File: config.mk
export PLATFORM = asap7
export DESIGN_NAME = tc_io_port
export DESIGN_NICKNAME = d
export VERILOG_FILES = /design/src/rtl/tc_io_port_pkg.sv /design/src/rtl/tc_sync_fifo.sv /design/src/rtl/tc_io_port.sv
export SDC_FILE = /design/constraint.sdc
export NUM_CORES = 1
export LEC_CHECK = 0
export ABC_AREA = 0
export ABC_CLOCK_PERIOD_IN_PS = 850
export BUFFER_PORTS_ARGS = -buffer_cell BUFx2_ASAP7_75t_R
export CAP_MARGIN = 10
export CORE_MARGIN = 1
export CORE_UTILIZATION = 60
export CORNER = BC
export DETAILED_ROUTE_END_ITERATION = 8
export HOLD_SLACK_MARGIN = 3.0
export PLACE_DENSITY = 0.76
export SKIP_CTS_REPAIR_TIMING = 1
export SLEW_MARGIN = 0
export SYNTH_ARGS = -nofsm -noshare
export SYNTH_HDL_FRONTEND = slang
export SYNTH_HIERARCHICAL = 1
export SYNTH_MINIMUM_KEEP_SIZE = 0
export SYNTH_SLANG_ARGS = --single-unit
File: constraint.sdc
# times in ps, capacitances in fF
create_clock -name Clk -period 850 [get_ports Clk]
set_clock_uncertainty 20 [all_clocks]
set_input_delay 170 -clock Clk [delete_from_list [all_inputs] [get_ports Clk]]
set_output_delay 170 -clock Clk [all_outputs]
set_load 10 [all_outputs]
File: src/rtl/tc_io_port_pkg.sv
// Shared TinyComp I/O definitions: word width, FIFO sizing defaults and the
// I/O opcode values also decoded by the CPU.
package tc_io_port_pkg;

    localparam int unsigned TC_WORD_W = 32;
    localparam int unsigned TC_IN_AW  = 4;
    localparam int unsigned TC_OUT_AW = 4;

    // Opcodes that drive OutStrobe / InStrobe in the CPU decoder
    typedef enum logic [3:0] {
        OP_OUT = 4'd3,
        OP_IN  = 4'd5
    } tc_io_op_e;

endpackage : tc_io_port_pkg

File: src/rtl/tc_sync_fifo.sv
// Synchronous first-word-fall-through FIFO with a registered head word.
// Ports:
//   Clk, Reset   clock, synchronous active-high reset
//   push, din    write request (ignored while full) and write data
//   pop          read request (ignored while empty)
//   dout         registered head entry (0 after reset)
//   empty, full  status decoded from the occupancy count
//   count        occupancy, AW+1 bits
module tc_sync_fifo #(
    parameter int unsigned WIDTH = 32,
    parameter int unsigned AW    = 4
) (
    input  logic             Clk,
    input  logic             Reset,
    input  logic             push,
    input  logic [WIDTH-1:0] din,
    input  logic             pop,
    output logic [WIDTH-1:0] dout,
    output logic             empty,
    output logic             full,
    output logic [AW:0]      count
);

    localparam int unsigned DEPTH = 2 ** AW;
    localparam int unsigned CW    = AW + 1;

    logic [WIDTH-1:0] r_mem [DEPTH];
    logic [AW-1:0]    r_wr_ptr;
    logic [AW-1:0]    r_rd_ptr;
    logic [CW-1:0]    r_count;
    logic [WIDTH-1:0] r_head;

    logic             w_empty;
    logic             w_full;
    logic             w_push;
    logic             w_pop;
    logic [AW-1:0]    w_rd_next;
    logic [WIDTH-1:0] w_head_next;

    // Status from the pre-edge count: a pop in a full cycle never admits a push
    assign w_empty = (r_count == '0);
    assign w_full  = (r_count == CW'(DEPTH));
    assign w_push  = push & ~w_full;
    assign w_pop   = pop & ~w_empty;

    // Next head: the word being written bypasses the array when it lands at the head slot
    assign w_rd_next   = r_rd_ptr + AW'(w_pop);
    assign w_head_next = (w_push && (w_rd_next == r_wr_ptr)) ? din : r_mem[w_rd_next];

    // Storage array, no reset needed
    always_ff @(posedge Clk) begin
        if (w_push) begin
            r_mem[r_wr_ptr] <= din;
        end
    end

    // Pointers, occupancy and head register
    always_ff @(posedge Clk) begin
        if (Reset) begin
            r_wr_ptr <= '0;
            r_rd_ptr <= '0;
            r_count  <= '0;
            r_head   <= '0;
        end else begin
            if (w_push) begin
                r_wr_ptr <= r_wr_ptr + AW'(1);
            end
            if (w_pop) begin
                r_rd_ptr <= w_rd_next;
            end
            r_count <= r_count + CW'(w_push) - CW'(w_pop);
            if (w_push || w_pop) begin
                r_head <= w_head_next;
            end
        end
    end

    assign dout  = r_head;
    assign empty = w_empty;
    assign full  = w_full;
    assign count = r_count;

endmodule : tc_sync_fifo

File: src/rtl/tc_io_port.sv
// Peripheral end of the TinyComp I/O protocol, clocked on Ph0.
// Input side buffers words from a valid/ready source for CPU Input ops;
// output side captures CPU Output-op words and drains them to a valid/ready sink.
// Ports:
//   Clk, Reset                  Ph0 clock, synchronous active-high reset
//   InStrobe / InData / InRdy   CPU Input op, head word (0 when empty), non-empty
//   OutStrobe / OutData         CPU Output op and its data
//   SrcData/SrcValid/SrcReady   external source handshake
//   SnkData/SnkValid/SnkReady   external sink handshake
//   OutFull                     output FIFO full status
//   Overflow / Underflow        sticky error flags, cleared only by Reset
module tc_io_port
    import tc_io_port_pkg::*;
#(
    parameter int unsigned WIDTH  = TC_WORD_W,
    parameter int unsigned IN_AW  = TC_IN_AW,
    parameter int unsigned OUT_AW = TC_OUT_AW
) (
    input  logic             Clk,
    input  logic             Reset,
    input  logic             InStrobe,
    output logic [WIDTH-1:0] InData,
    output logic             InRdy,
    input  logic             OutStrobe,
    input  logic [WIDTH-1:0] OutData,
    input  logic [WIDTH-1:0] SrcData,
    input  logic             SrcValid,
    output logic             SrcReady,
    output logic [WIDTH-1:0] SnkData,
    output logic             SnkValid,
    input  logic             SnkReady,
    output logic             OutFull,
    output logic             Overflow,
    output logic             Underflow
);

    logic [WIDTH-1:0] w_in_head;
    logic             w_in_empty;
    logic             w_in_full;
    logic [IN_AW:0]   w_in_count;
    logic             w_in_push;
    logic             w_in_pop;

    logic [WIDTH-1:0] w_out_head;
    logic             w_out_empty;
    logic             w_out_full;
    logic [OUT_AW:0]  w_out_count;
    logic             w_out_push;
    logic             w_out_pop;

    logic             r_overflow;
    logic             r_underflow;

    // Strobe and handshake qualification against pre-edge status
    assign w_in_push  = SrcValid & ~w_in_full;
    assign w_in_pop   = InStrobe & ~w_in_empty;
    assign w_out_push = OutStrobe & ~w_out_full;
    assign w_out_pop  = SnkReady & ~w_out_empty;

    tc_sync_fifo #(.WIDTH(WIDTH), .AW(IN_AW)) u_in_fifo (
        .Clk   (Clk),
        .Reset (Reset),
        .push  (w_in_push),
        .din   (SrcData),
        .pop   (w_in_pop),
        .dout  (w_in_head),
        .empty (w_in_empty),
        .full  (w_in_full),
        .count (w_in_count)
    );

    tc_sync_fifo #(.WIDTH(WIDTH), .AW(OUT_AW)) u_out_fifo (
        .Clk   (Clk),
        .Reset (Reset),
        .push  (w_out_push),
        .din   (OutData),
        .pop   (w_out_pop),
        .dout  (w_out_head),
        .empty (w_out_empty),
        .full  (w_out_full),
        .count (w_out_count)
    );

    // Sticky error flags
    always_ff @(posedge Clk) begin
        if (Reset) begin
            r_overflow  <= 1'b0;
            r_underflow <= 1'b0;
        end else begin
            if (OutStrobe && w_out_full) begin
                r_overflow <= 1'b1;
            end
            if (InStrobe && w_in_empty) begin
                r_underflow <= 1'b1;
            end
        end
    end

    // Head words read as zero whenever their FIFO is empty
    assign InData    = w_in_empty  ? '0 : w_in_head;
    assign InRdy     = (w_in_count != '0);
    assign SrcReady  = ~w_in_full;
    assign SnkData   = w_out_empty ? '0 : w_out_head;
    assign SnkValid  = (w_out_count != '0);
    assign OutFull   = w_out_full;
    assign Overflow  = r_overflow;
    assign Underflow = r_underflow;

endmodule : tc_io_port

# ---- After elaboration in Yosys (flattened, before gate mapping)
# Memories as Yosys holds them, arrays and structs flattened. A register that Yosys moved wholly into a read port is not among the register bits.
# Index checks and enable logic that the tools add are counted.
dict set report word_totals {
  ramBits 1024
  word_cells 46
  reg_bits 28
  mem_count 2
  output_inout_bits 70
  inputBits 70
}
# name depth word_bits rd rd_ports_with_merged_regs write_ports line
set memory_table {}
lappend memory_table {u_in_fifo.r_mem 16 32 1 1 1 tc_sync_fifo.sv:27} ;# logic [WIDTH-1:0] r_mem [DEPTH];
lappend memory_table {u_out_fifo.r_mem 16 32 1 1 1 tc_sync_fifo.sv:27}
dict set report classes {
  n_eq_ne 2
  n_mux 6
  n_bitwise 12
  n_reduce_logical 8
  n_addsub 8
}
# operator n
set ops {}
lappend ops {{two-way mux 32 bit} 2}
lappend ops {{adder 5 x 1 -> 5 bit} 2}
lappend ops {{== test 5 bit (second input constant)} 2}
lappend ops {{logical NOT 5 bit} 2}
lappend ops {{nonzero test 5 bit} 2}
lappend ops {{subtractor 5 x 1 -> 5 bit} 2}
lappend ops {{adder 4 x 1 -> 4 bit} 2}
lappend ops {{adder 4 x 1 -> 4 bit (second input constant)} 2}
lappend ops {{AND 1 bit} 8}
lappend ops {{two-way mux 1 bit} 4}
lappend ops {{NOT 1 bit} 4}
lappend ops {{logical AND 1 bit} 2}
lappend ops {{logical OR 1 bit} 2}

# ---- Logic depth before layout (Yosys ltp)
# Gate-level depths: netlist (run 1).
dict set report depth {
  ltp_word 6
  mapped_depth 18
  ltp_nobuf 14
}

# ---- Cells and area by module
# The synthesis (run 1) kept the hierarchy.
# module area_per_inst_um2 instances seq_area_each_um2 cells_each
set modules_own_cells {}
lappend modules_own_cells {tc_sync_fifo 425.969 2 162.421 3372}
lappend modules_own_cells {tc_io_port 10.352 1 0.583 88}

# ---- Least setup slack after synthesis (run 1)
# OpenSTA, ideal clock, no wires.
dict set report synth_timing {
  path_type {input to register}
  startpoint {in InStrobe}
  endpoint {reg u_in_fifo.r_count[4] (netlist: u_in_fifo/count[4])}
  t_arrival_ps 420.0
  n_path_buf 2
  cell_stages 13
  t_required_ps 815.0
  setup_slack_ps 394.9
  setup_time_ps 15.0
  path_cell_list {AND2x2 INVx1 AO21x1 BUFx2 BUFx2 XNOR2x2 OR2x2 FAx1 INVx1 OR4x1 OA21x2 XNOR2x2 AND2x2}
}
dict set report synth_via {
  elab_chain_cells 3
}
# item line
set synth_lines {}
lappend synth_lines {{from (decl)} tc_io_port.sv:21} ;# input logic InStrobe,
lappend synth_lines {{AND 1 bit} tc_io_port.sv:56} ;# assign w_in_pop = InStrobe & ~w_in_empty;
lappend synth_lines {{AND 1 bit} tc_sync_fifo.sv:44} ;# assign w_pop = pop & ~w_empty;
lappend synth_lines {{subtractor 5 x 1 -> 5 bit} tc_sync_fifo.sv:71} ;# r_count <= r_count + CW'(w_push) - CW'(w_pop);
lappend synth_lines {{to (signal assigned)} tc_sync_fifo.sv:71}
lappend synth_lines {{to (decl)} tc_sync_fifo.sv:30} ;# logic [CW-1:0] r_count;
# No other way between the ends.
# A chain may end at the register's enable or synchronous reset.

# ---- Worst setup path in the final report (run 1)
dict set report layout_timing {
  startpoint {reg u_in_fifo.r_count[2] (netlist: u_in_fifo/count[2])}
  endpoint {reg u_in_fifo.r_head[15] (netlist: u_in_fifo/dout[15]) (read register of u_in_fifo.r_mem)}
}
dict set report layout_via {
  elab_chain_cells 5
  word_cells_on_any_way 10
  cone_classes {1 x add/sub; 1 x eq/ne; 6 x bitwise; 2 x reduce/logical}
}
# item line
set layout_lines {}
lappend layout_lines {{logical NOT 5 bit (*)} tc_sync_fifo.sv:41} ;# assign w_empty = (r_count == '0);
lappend layout_lines {{net w_in_empty} tc_io_port.sv:38} ;# logic w_in_empty;
lappend layout_lines {{NOT 1 bit (*)} tc_io_port.sv:56}
lappend layout_lines {{AND 1 bit (*)} tc_io_port.sv:56}
lappend layout_lines {{net w_in_pop} tc_io_port.sv:42} ;# logic w_in_pop;
lappend layout_lines {{AND 1 bit (*)} tc_sync_fifo.sv:44}
lappend layout_lines {{adder 4 x 1 -> 4 bit or logical OR 1 bit (tied branches)} {tc_sync_fifo.sv:47, tc_sync_fifo.sv:72}}
lappend layout_lines {{to (decl)} tc_sync_fifo.sv:31} ;# logic [WIDTH-1:0] r_head;
# The timed path passes the listed nets; every way through them passes the cells marked *.

==> results of run 1 <==
[sequential cells by signal, indices dropped and copies added (netlist names)]
signal               flops
u_out_fifo/r_mem       512
Overflow                 1
u_in_fifo/r_wr_ptr       4
u_in_fifo/dout          32
u_out_fifo/r_wr_ptr      4
u_in_fifo/r_rd_ptr       4
u_out_fifo/count         5
u_in_fifo/count          5
u_out_fifo/dout         32
u_out_fifo/r_rd_ptr      4
Underflow                1
u_in_fifo/r_mem        512
[synthesized netlist by cell type, types with 82 or more instances]
cell type and number:
AND2x2 266, AND4x1 132, AO21x1 1358, BUFx2 742, DFFHQNx1 1116, INVx1 168, NOR2x1 1040, OA211x2 82
OA22x2 132, OA33x2 364, OR2x2 136, OR3x1 802
[through the flow]
step	cell area [µm²]	setup WS [ps]	instances	hold slack, ps	power [mW]
6_report	860	222	6734	16.3	9.22
2_1_floorplan	862	395	6832	15.0	7.19
3_3_place_gp	834	228	6627	16.3	7.58
4_1_cts	860	260	6734	16.7	9.12
3_5_place_dp	834	231	6627	16.5	7.61
5_1_grt	860	229	6734	17.5	9.40
[layout make-up]
cell class	instances	area [µm²]
fill	7135	571
multi-input combinational	4782	473
sequential	1116	326
clock buffer	99	25.6
timing repair buffer	208	17.5
tap	351	10.2
inverter	170	7.64
clock inverter	8	0.714
[worst register-to-register path, delay by kind of cell, from the launching register on]
family	cells	stage delay, ps
DFF	1	56
buffers and inverters	3	210
and+or+nand+nor	5	210
AOI/OAI and AO/OA	3	118
[layout by cell type (no fill, tap or decap), types with 20 or more instances in the layout]
cell      Yosys  routed
OA211x2      82      82
AND4x1      132     132
OA21x2       72      72
OA33x2      364     364
AO22x1       62      62
OR4x1        20      20
AND3x1       38      22
AND5x1       60      60
BUFx6f        6      22
AND2x4       30      30
NOR2x1     1040    1038
OAI21x1      68      68
DFFHQNx1   1116    1112
BUFx2       742     146
BUFx16f       0      54
OR2x2       136     136
OA22x2      132     132
BUFx3         8      47
OA31x2       60      60
XNOR2x2      22      22
INVx1       168     164
AO21x1     1358    1356
OR3x1       802     800
AND2x2      266     266
[final timing paths]
kind                                    startpoint  slack, ps  depth (start not counted)            endpoint
worst max-delay path            u_in_fifo/count[2]        222                         11  u_in_fifo/dout[15]
worst min register to register            Overflow         16                          1            Overflow
worst min-delay path                      Overflow         16                          1            Overflow
worst max register to register  u_in_fifo/count[2]        222                         11  u_in_fifo/dout[15]
[power by group through the flow]
stage	Clock [mW]	Combinational (mW)	Sequential, mW
after floorplan	0	4.13	3.06
after global placement	0	4.44	3.14
after CTS	1.57	4.48	3.07
final	1.57	4.57	3.07
after detailed placement	0	4.47	3.14
after global routing	1.62	4.68	3.09
[logic make-up (layout without fill, tap and decap cells)]
family                   count (synthesis)  after routing  share of synthesized area [%]
flip-flops                            1116           1116                           37.7
adder cells (fa/ha/maj)                  2              2                         0.0473
AO/OA/AOI/OAI                         2202           2202                           27.6
XOR/XNOR                                28             28                          0.524
AND/OR/NAND/NOR                       2550           2550                           26.6
buffers and inverters                  934            485                           7.49
[routing by layer]
| metal | up-vias | wire, µm | global-route usage [%] |
|---|---|---|---|
| M7 | - | 4 | 0.0311 |
| M6 | 2 | 14 | 0.0306 |
| M5 | 22 | 472 | 2.27 |
| M4 | 454 | 3720 | 4.87 |
| M3 | 6161 | 10100 | 30.2 |
| M2 | 34800 | 7870 | 39.5 |
| M1 | 23600 | - | - |
==> results by group, run 1 <==
Run status
  – Status: finished, violations left
  – Failing checks: max-slew violations

Yosys
  – Synth Flop Type: DFFHQNx1
  – Distinct cells, synth: 37
  – Synth top area cells: DFFHQNx1 (38%), AO21x1 (14%), NOR2x1 (11%)
  – Synthesized area: roughly 860 µm²
  – Syn Inst Count: around 6,800
  – Syn_nets: between 6,000 and 7,000
  – Sequential share of the synthesized area: ~38%
  – Yosys warns: 34
  – Post-synth top area share: a little under two fifths
  – Syn Area/Cell: between 0.1 and 0.15 µm²
  – Yosys reg bits: around 1,100
  – Ys async rst share: 0%
  – Yosys top cell by area: DFFHQNx1

Routing
  – Residual DRC: 0
  – Detail Route Antenna Nets: 0
  – Vias per cell: slightly below 10
  – Vias: ~65,000
  – 1st-iter DRT viols: 2,251
  – DR pass1 iterations: 7
  – Final WL: between 20 and 25 mm
  – Post-DR wirelength/cell: around 3.3 µm

Clock network
  – Clock sink count: between 1,000 and 1,500
  – Skew-Pair Late Insertion Delay: between 80 and 90 ps
  – CTS tree: built
  – Inserted Clock Buffers: between 50 and 60
  – CTS clk-pin slew, worst paths: between 15 and 20 ps
  – Clock Path Buffers: 3
  – Root buf cell: BUFx8
  – H-Tree Depth: 2

Finish
  – Layout Utilization: 60.1%
  – Share of cells above drive strength 1: about a quarter
  – Antenna diode count: 0
  – Area Growth Syn to Fin: -0.249%
  – Layout Nets: about 6,400

Power
  – Power Internal: 5.97 mW
  – Max VDD drop: 5790 µV
  – Net Sw Frac: between 30% and 40%
  – P_leak: between 500 and 600 nW
  – Clock power frac: around 17%
  – Flop pwr share: approximately a third
  – Power Dens Cells: approximately 11,000 nW/µm²
  – Combinational share of power: between 40% and 50%
  – Switching Power: about 3.2 mW

Global route
  – Overall Global Routing Usage: between 10% and 20%
  – Pin count of the biggest net entering global routing: 159
  – First-pass GRT wire length: 32.3 mm
  – Number of global-route vias before repair: between 50,000 and 60,000
  – Gr ovfl total: 0

Setup path
  – Slowest stage delay, CP: ~90 ps
  – CP max FO: 115
  – Data arrival, critical path: about 680 ps
  – CP endpoint kind: register
  – Crit Path Class: register to register
  – CP cell instances: AND5x2, INVx5, AND2x2, INVx1, OR3x4, BUFx3, OA33x2, AND5x1, AO22x1, OR3x1, OAI21x1
  – Req. time, crit path: 901 ps
  – Cell family with most CP delay: simple AND/OR/NAND/NOR gates
  – CP max stage cell: OR3x4
  – Worst path bufs/invs: 3
  – Crit path launch type: register

Timing
  – Final Cycle Share: 73.9%
  – Setup violations, final: 0
  – Max-slew headroom: -16.9%
  – Endpoints failing hold: 0
  – Worst Max-Slew Pin Slew: 374 ps
  – RSZ-0062 raised after global routing: no
  – Setup Total Neg Slack: 0 ps
  – Final slew viol count: 47
  – Tmin final: 628 ps
  – Highest clock rate: between 1.5 and 2 GHz

Placed design
  – Final HPWL DP: approximately 12 mm
  – RePlAce Congestion: around 0.57
  – PortBufs: around 140

Die
  – Rows: 140
  – Die X: 39.9 µm
  – Core footprint: approximately 1400 µm²
  – Starting Density: between 60% and 70%
  – IO Pins: between 100 and 150
  – Die area: ~1600 µm²
  – Chip height: roughly 40 µm

Hold path
  – Hold Path Class: register to register

Job
  – Max cap viols: 0
Note: power is estimated with default switching activity, not from simulation.
==> inputs of run 2 (changes only) <==
--- a/config.mk
+++ b/config.mk
@@ -5,8 +5,8 @@
 export SDC_FILE = /design/constraint.sdc
 export NUM_CORES = 1
 export LEC_CHECK = 0
-export ABC_AREA = 0
-export ABC_CLOCK_PERIOD_IN_PS = 850
+export ABC_AREA = 1
+export ABC_CLOCK_PERIOD_IN_PS = 610
 export BUFFER_PORTS_ARGS = -buffer_cell BUFx2_ASAP7_75t_R
 export CAP_MARGIN = 10
 export CORE_MARGIN = 1
==> constraint.sdc (replaced) <==
# times in ps, capacitances in fF
create_clock -name Clk -period 610 [get_ports Clk]
set_clock_uncertainty 20 [all_clocks]
set_input_delay 122 -clock Clk [delete_from_list [all_inputs] [get_ports Clk]]
set_output_delay 122 -clock Clk [all_outputs]
set_load 10 [all_outputs]
==> run 2 against run 1 <==
- the flow now finishes without violations
- critical endpoint is now u_out_fifo/dout[13]
- non-clock buffer count increased by 84
- first-iteration DRC count decreased by 51%
- critical path type unchanged
- clock power increased by 36%
==> results by group, run 2 <==
Yosys
  – Post-synth top area share: 36.4% (-1.3 points)
  – Distinct cells, synth: 28 (-24%)
  – Synthesized area: 893 µm² (+3.6%)
  – Yosys warns: 34 (unchanged)
  – Ys async rst share: 0% (unchanged)
  – Sequential share of the synthesized area: 36.4% (-1.3 points)
  – List of most frequent post-synthesis cells: OAI21x1 (1,298), INVx1 (1,260), DFFHQNx1 (1,116), AO21x1 (1,092), NOR2x1 (1,077)
  – Syn Area/Cell: 0.118 µm² (-6.2%)
  – Synth top area cells: DFFHQNx1 (36%), OAI21x1 (17%), AO21x1 (11%)
  – Syn_nets: 7,616 (+10%)
  – Yosys reg bits: 1,116 (unchanged)
  – Synth Flop Type: DFFHQNx1
  – Count leader, synth: OAI21x1
  – Yosys top cell by area: DFFHQNx1
  – Syn Inst Count: 7,544 (+10%)

Die
  – Chip height: 40.6 µm (+1.7%)
  – Die area: 1650 µm² (+3.4%)
  – Starting Density: 60.4% (+0.18 points)
  – Rows: 142 (+1.4%)
  – Core footprint: 1480 µm² (+3.3%)
  – Die X: 40.6 µm (+1.7%)
  – IO Pins: 140 (unchanged)

Global route
  – Gr ovfl total: 0 (unchanged)
  – Number of global-route vias before repair: 55,300 (+0.34%)
  – First-pass GRT wire length: 30.5 mm (-5.5%)
  – Overall Global Routing Usage: 14.3% (-1.4 points)
  – Pin count of the biggest net entering global routing: 96 (-40%)

Clock network
  – Skew-Pair Late Insertion Delay: 87 ps (-2 ps)
  – Clock Path Buffers: 3 (unchanged)
  – CTS tree: built
  – Clock sink count: 1,116 (unchanged)
  – Inserted Clock Buffers: 58 (+1.8%)
  – H-Tree Depth: 2 (unchanged)
  – CTS clk-pin slew, worst paths: 14 ps (-2 ps)
  – Root buf cell: BUFx8

Timing
  – Highest clock rate: 1.88 GHz (+18%)
  – Setup violations, final: 0 (unchanged)
  – Max-slew headroom: 2.11% (+19 points)
  – Setup Total Neg Slack: 0 ps (unchanged)
  – Final slew viol count: 0 (-100%)
  – Setup ws final: 77.3 ps (-144 ps)
  – Worst Max-Slew Pin Slew: 313 ps (-60.9 ps)
  – Endpoints failing hold: 0 (unchanged)
  – Hold Slack: 17.3 ps (+1.09 ps)
  – Tmin final: 533 ps (-95.8 ps)
  – Final Cycle Share: 87.3% (+13 points)
  – RSZ-0062 raised after global routing: no

Finish
  – Largest registers: u_in_fifo/r_mem: 512 flops, u_out_fifo/r_mem: 512 flops
  – FILL cells: 7,880 (+10%)
  – Antenna diode count: 0 (unchanged)
  – Most common cell after layout, fill and taps aside: OAI21x1
  – Most frequent cells in the layout: OAI21x1 (1,298), INVx1 (1,260), DFFHQNx1 (1,116)
  – Layout Utilization: 61.6% (+1.5 points)
  – Share of cells above drive strength 1: 7.66% (-16 points)
  – Area Growth Syn to Fin: 1.97%
  – Layout Nets: 7,330 (+14%)

Setup path
  – R2r endpoint: u_out_fifo/dout[13]
  – CP endpoint kind: register
  – CP max FO: 28 (-76%)
  – Data arrival, critical path: 586 ps (-93 ps)
  – CP startpoint: u_out_fifo/count[1]
  – Crit Path Class: register to register
  – Cells on worst reg2reg path: 16 (+5)
  – R2R setup slack: 77 ps (-144 ps)
  – Req. time, crit path: 663 ps (-237 ps)
  – Crit path launch type: register
  – CP endpoint: u_out_fifo/dout[13]
  – Critical register-to-register path startpoint: u_out_fifo/count[1]

Routing
  – 1st-iter DRT viols: 1,093 (-51%)
  – Vias: 62,400 (-4.0%)
  – DR pass1 iterations: 4 (-3)
  – Detail Route Antenna Nets: 0 (unchanged)
  – Final WL: 20.1 mm (-9.3%)
  – Post-DR wirelength/cell: 2.62 µm (-20%)
  – Residual DRC: 0 (unchanged)
  – Vias per cell: 8.15 (-16%)

Run status
  – Status: finished, final reports clean

Placed design
  – PortBufs: 139 (unchanged)
  – Final HPWL DP: 12.1 mm (+4.0%)
  – Pre-CTS setup slack: 89.8 ps (-141 ps)
  – RePlAce Congestion: 0.572 (about the same)

Hold path
  – Hold Startpoint: Underflow
  – Hold Path Class: register to register

Power
  – P_leak: 546 nW (-4.1%)
  – Power Dens Cells: 13,000 nW/µm² (+21%)
  – Power Total: 11.9 mW (+29%)
  – Max VDD drop: 7480 µV (+29%)

Job
  – Max cap viols: 0 (unchanged)
run 2: cell count changes after synthesis, sizes merged, moves of 126 or more:
cell,delta
OA33,-364
AOI21,+784
AND2,-279
INV,+1094
BUF,-126
OR3,-800
AND4,-130
OAI21,+1230
OR2,-136
AO21,-266
OA22,-132
run 2: critical path, cell delays in order (launching register included):
cell	delay (ps)
DFFHQNx1	47
NAND2x1	17
INVx1	13
NAND2x1	21
NOR2x2	35
NOR2x1	22
INVx1	14
AOI21x1	44
NAND3x2	24
NOR2x2	19
NOR2x2	41
INVx3	70
BUFx6f	40
OAI21x1	15
AOI21x1	12
OAI21x1	10
AOI21x1	11
run 2: area by class of cell:
cell class / count / area (µm²) / share of cell area (%)
Inverter: 1264 / 55.4 / 6.08
Clock inverter: 11 / 1.62 / 0.178
Sequential cell: 1116 / 325 / 35.7
Tap cell: 356 / 10.4 / 1.14
Multi-Input combinational cell: 4526 / 466 / 51.2
Clock buffer: 93 / 24.0 / 2.64
Timing Repair Buffer: 292 / 28.0 / 3.07
run 2: kinds of logic after synthesis:
logic type	Yosys count	synth area share [%]
compound gates	3190	38.1
buf+inv	1902	11.6
simple gates	1318	13.5
flops	1116	36.4
xor+xnor	16	0.287
fa+ha+maj	2	0.0457
run 2: routing by layer:
metal	GRT usage, %	vias up	wire length, µm	part of all wire, %
M3	28.0	4112	9350	47
M1	-	23400	-	-
M2	37.5	34600	7810	39
M6	0.303	2	44	0.22
M5	1.49	14	292	1.5
M4	2.75	246	2580	13
M7	0	-	0	0
run 2: worst min path at each step:
| stage | endpoint | slack (ps) | depth (start not counted) |
|---|---|---|---|
| final | Underflow | 17 | 1 |
| after global routing | Underflow | 19 | 1 |
| after CTS | Underflow | 17 | 1 |
| after detailed placement | Underflow | 17 | 1 |
| after global placement | Underflow | 16 | 1 |
| after floorplan | Overflow | 15 | 1 |
run 2: power by group:
part           switching (mW)  internal [mW]  leakage (nW)  total, mW
combinational            4.07           1.71           340       5.79
sequential              0.198           3.73           181       3.93
clock                    1.02           1.13          24.7       2.14
run 2: stage by stage:
step                      cells  cell area, µm²
final                      7658             911
after global routing       7658             911
after CTS                  7658             911
after floorplan            7544             893
after detailed placement   7554             885
after global placement     7554             885
==> inputs of run 3 (changes only) <==
--- a/config.mk
+++ b/config.mk
@@ -12,10 +12,11 @@
 export CORE_MARGIN = 1
 export CORE_UTILIZATION = 60
 export CORNER = BC
+export CTS_CLUSTER_DIAMETER = 25
 export DETAILED_ROUTE_END_ITERATION = 8
 export HOLD_SLACK_MARGIN = 3.0
 export PLACE_DENSITY = 0.76
-export SKIP_CTS_REPAIR_TIMING = 1
+export RECOVER_POWER = 100
 export SLEW_MARGIN = 0
 export SYNTH_ARGS = -nofsm -noshare
 export SYNTH_HDL_FRONTEND = slang
==> run 3 against run 2 <==
- the flow now finishes with violations (max-capacitance violations, max-slew violations)
- combinational power about the same
- first-iteration DRC count increased by 3.6%
- design area decreased by 0.39%
- largest power group unchanged
==> results by group, run 3 (same netlist as run 2, synthesis figures left out) <==
Routing
  – Detail Route Antenna Nets: 0 (unchanged)
  – Final WL: 20.1 mm (about the same)
  – Post-DR wirelength/cell: 2.62 µm (about the same)
  – Vias per cell: 8.14 (-0.13%)
  – DR pass1 iterations: 4 (unchanged)
  – 1st-iter DRT viols: 1,132 (+3.6%)
  – Vias: 62,300 (-0.13%)
  – Residual DRC: 0 (unchanged)

Timing
  – Max-slew headroom: -20.9% (-23 points)
  – Final Cycle Share: 91.3% (+4.0 points)
  – Highest clock rate: 1.79 GHz (-4.4%)
  – Final slew viol count: 240 (+240)
  – Setup violations, final: 0 (unchanged)
  – Setup Total Neg Slack: 0 ps (unchanged)
  – Worst Max-Slew Pin Slew: 387 ps (+73.8 ps)
  – Tmin final: 557 ps (+24.4 ps)
  – Endpoints failing hold: 0 (unchanged)
  – RSZ-0062 raised after global routing: no

Finish
  – Most common cell after layout, fill and taps aside: OAI21x1
  – Area Growth Syn to Fin: 1.58%
  – Share of cells above drive strength 1: 7.23% (-0.42 points)
  – Non-filler instance count after layout: 7,658 (unchanged)
  – Most frequent cells in the layout: OAI21x1 (1,298), INVx1 (1,260), DFFHQNx1 (1,116)
  – Largest registers: u_in_fifo/r_mem: 512 flops, u_out_fifo/r_mem: 512 flops
  – Antenna diode count: 0 (unchanged)
  – FILL cells: 7,935 (+0.70%)
  – Layout Nets: 7,330 (unchanged)

Setup path
  – Crit Path Class: register to register
  – CP endpoint kind: register
  – Crit path launch type: register
  – Req. time, crit path: 662 ps (about the same)
  – CP max FO: 28 (unchanged)
  – Data arrival, critical path: 609 ps (+24 ps)

Clock network
  – CTS clk-pin slew, worst paths: 15 ps (about the same)
  – Resized cells post-CTS: 0
  – Clock Path Buffers: 3 (unchanged)
  – CTS tree: built
  – Inserted Clock Buffers: 58 (unchanged)
  – Root buf cell: BUFx8
  – Clock sink count: 1,116 (unchanged)
  – Number of hold buffers added after cts: 0
  – Setup Buffers After CTS: 0
  – H-Tree Depth: 2 (unchanged)
  – Skew-Pair Late Insertion Delay: 87 ps (about the same)

Global route
  – Pin count of the biggest net entering global routing: 96 (unchanged)
  – Gr ovfl total: 0 (unchanged)
  – Overall Global Routing Usage: 14.3% (unchanged)
  – Number of global-route vias before repair: 55,300 (unchanged)
  – First-pass GRT wire length: 30.5 mm (unchanged)

Die
  – IO Pins: 140 (unchanged)
  – Rows: 142 (unchanged)
  – Chip height: 40.6 µm (unchanged)
  – Die area: 1650 µm² (unchanged)
  – Die X: 40.6 µm (unchanged)
  – Core footprint: 1480 µm² (unchanged)
  – Starting Density: 60.4% (unchanged)

Power
  – Power Dens Cells: 13,100 nW/µm² (+0.47%)
  – Power Total: 11.9 mW (about the same)
  – Max VDD drop: 7450 µV (-0.33%)
  – P_leak: 538 nW (-1.4%)

Placed design
  – DP Cell Count: 7,554 (unchanged)
  – RePlAce Congestion: 0.572 (unchanged)
  – PortBufs: 139 (unchanged)
  – Final HPWL DP: 12.1 mm (unchanged)

Run status
  – Failing checks: max-capacitance violations, max-slew violations
  – Status: finished, violations left

Hold path
  – Hold Path Class: register to register

Job
  – Max cap viols: 4 (+4)
==> run 3: cell count changes in the layout (fill, tap and decap cells not counted), moves of 7 or more <==
cell,delta
BUFx6f,-22
OR5x1,+7
NAND2x2,-22
BUFx2,+51
OR5x2,-7
BUFx3,-29
NAND2x1,+22
==> run 3: through the flow <==
stage	hold slack (ps)	util (%)	worst slack [ps]	instance area [µm²]
after floorplan	15.0	-	233	893
after detailed placement	16.7	59.9	89.8	885
after global placement	16.5	59.9	93.4	885
final	17.5	61.4	52.9	908
after global routing	19.2	61.4	33.5	908
after CTS	17.5	61.6	84.1	911
==> run 3: layout make-up <==
type	count	area, µm²	share of cell area [%]
clock inverter	11	1.62	0.178
timing repair buffer	292	26.0	2.86
tap	356	10.4	1.14
clock buffer	93	24.0	2.65
sequential	1116	325	35.9
multi-input combinational	4526	465	51.2
inverter	1264	55.4	6.10
==> run 3: where the power goes <==
part	leakage, nW	total [mW]	switching, mW	internal [mW]
sequential	181	3.93	0.198	3.73
clock	24.7	2.14	1.01	1.13
combinational	332	5.80	4.06	1.73
==> run 3: per-layer routing <==
layer  wire length, µm  track usage, %
M7                   0               0
M6                  44           0.303
M5                 307            1.49
M4                2590            2.75
M3                9350            28.0
M2                7810            37.5
==> run 3: worst paths after layout <==
path	startpoint	slack (ps)	cells past startpoint	to
setup / recovery	u_out_fifo/count[1]	53	16	u_out_fifo/dout[30]
hold reg to reg	Underflow	17	1	Underflow
hold / removal	Underflow	17	1	Underflow
setup reg to reg	u_out_fifo/count[1]	53	16	u_out_fifo/dout[30]
==> run 3: critical path, cell delays in order (launching register included) <==
cell	delay, ps
DFFHQNx1	47
NAND2x1	17
INVx1	13
NAND2x1	21
NOR2x2	35
NOR2x1	22
INVx1	14
AOI21x1	44
NAND3x2	24
NOR2x2	19
NOR2x2	42
INVx2	91
BUFx6f	42
OAI21x1	14
AOI21x1	11
OAI21x1	10
AOI21x1	11
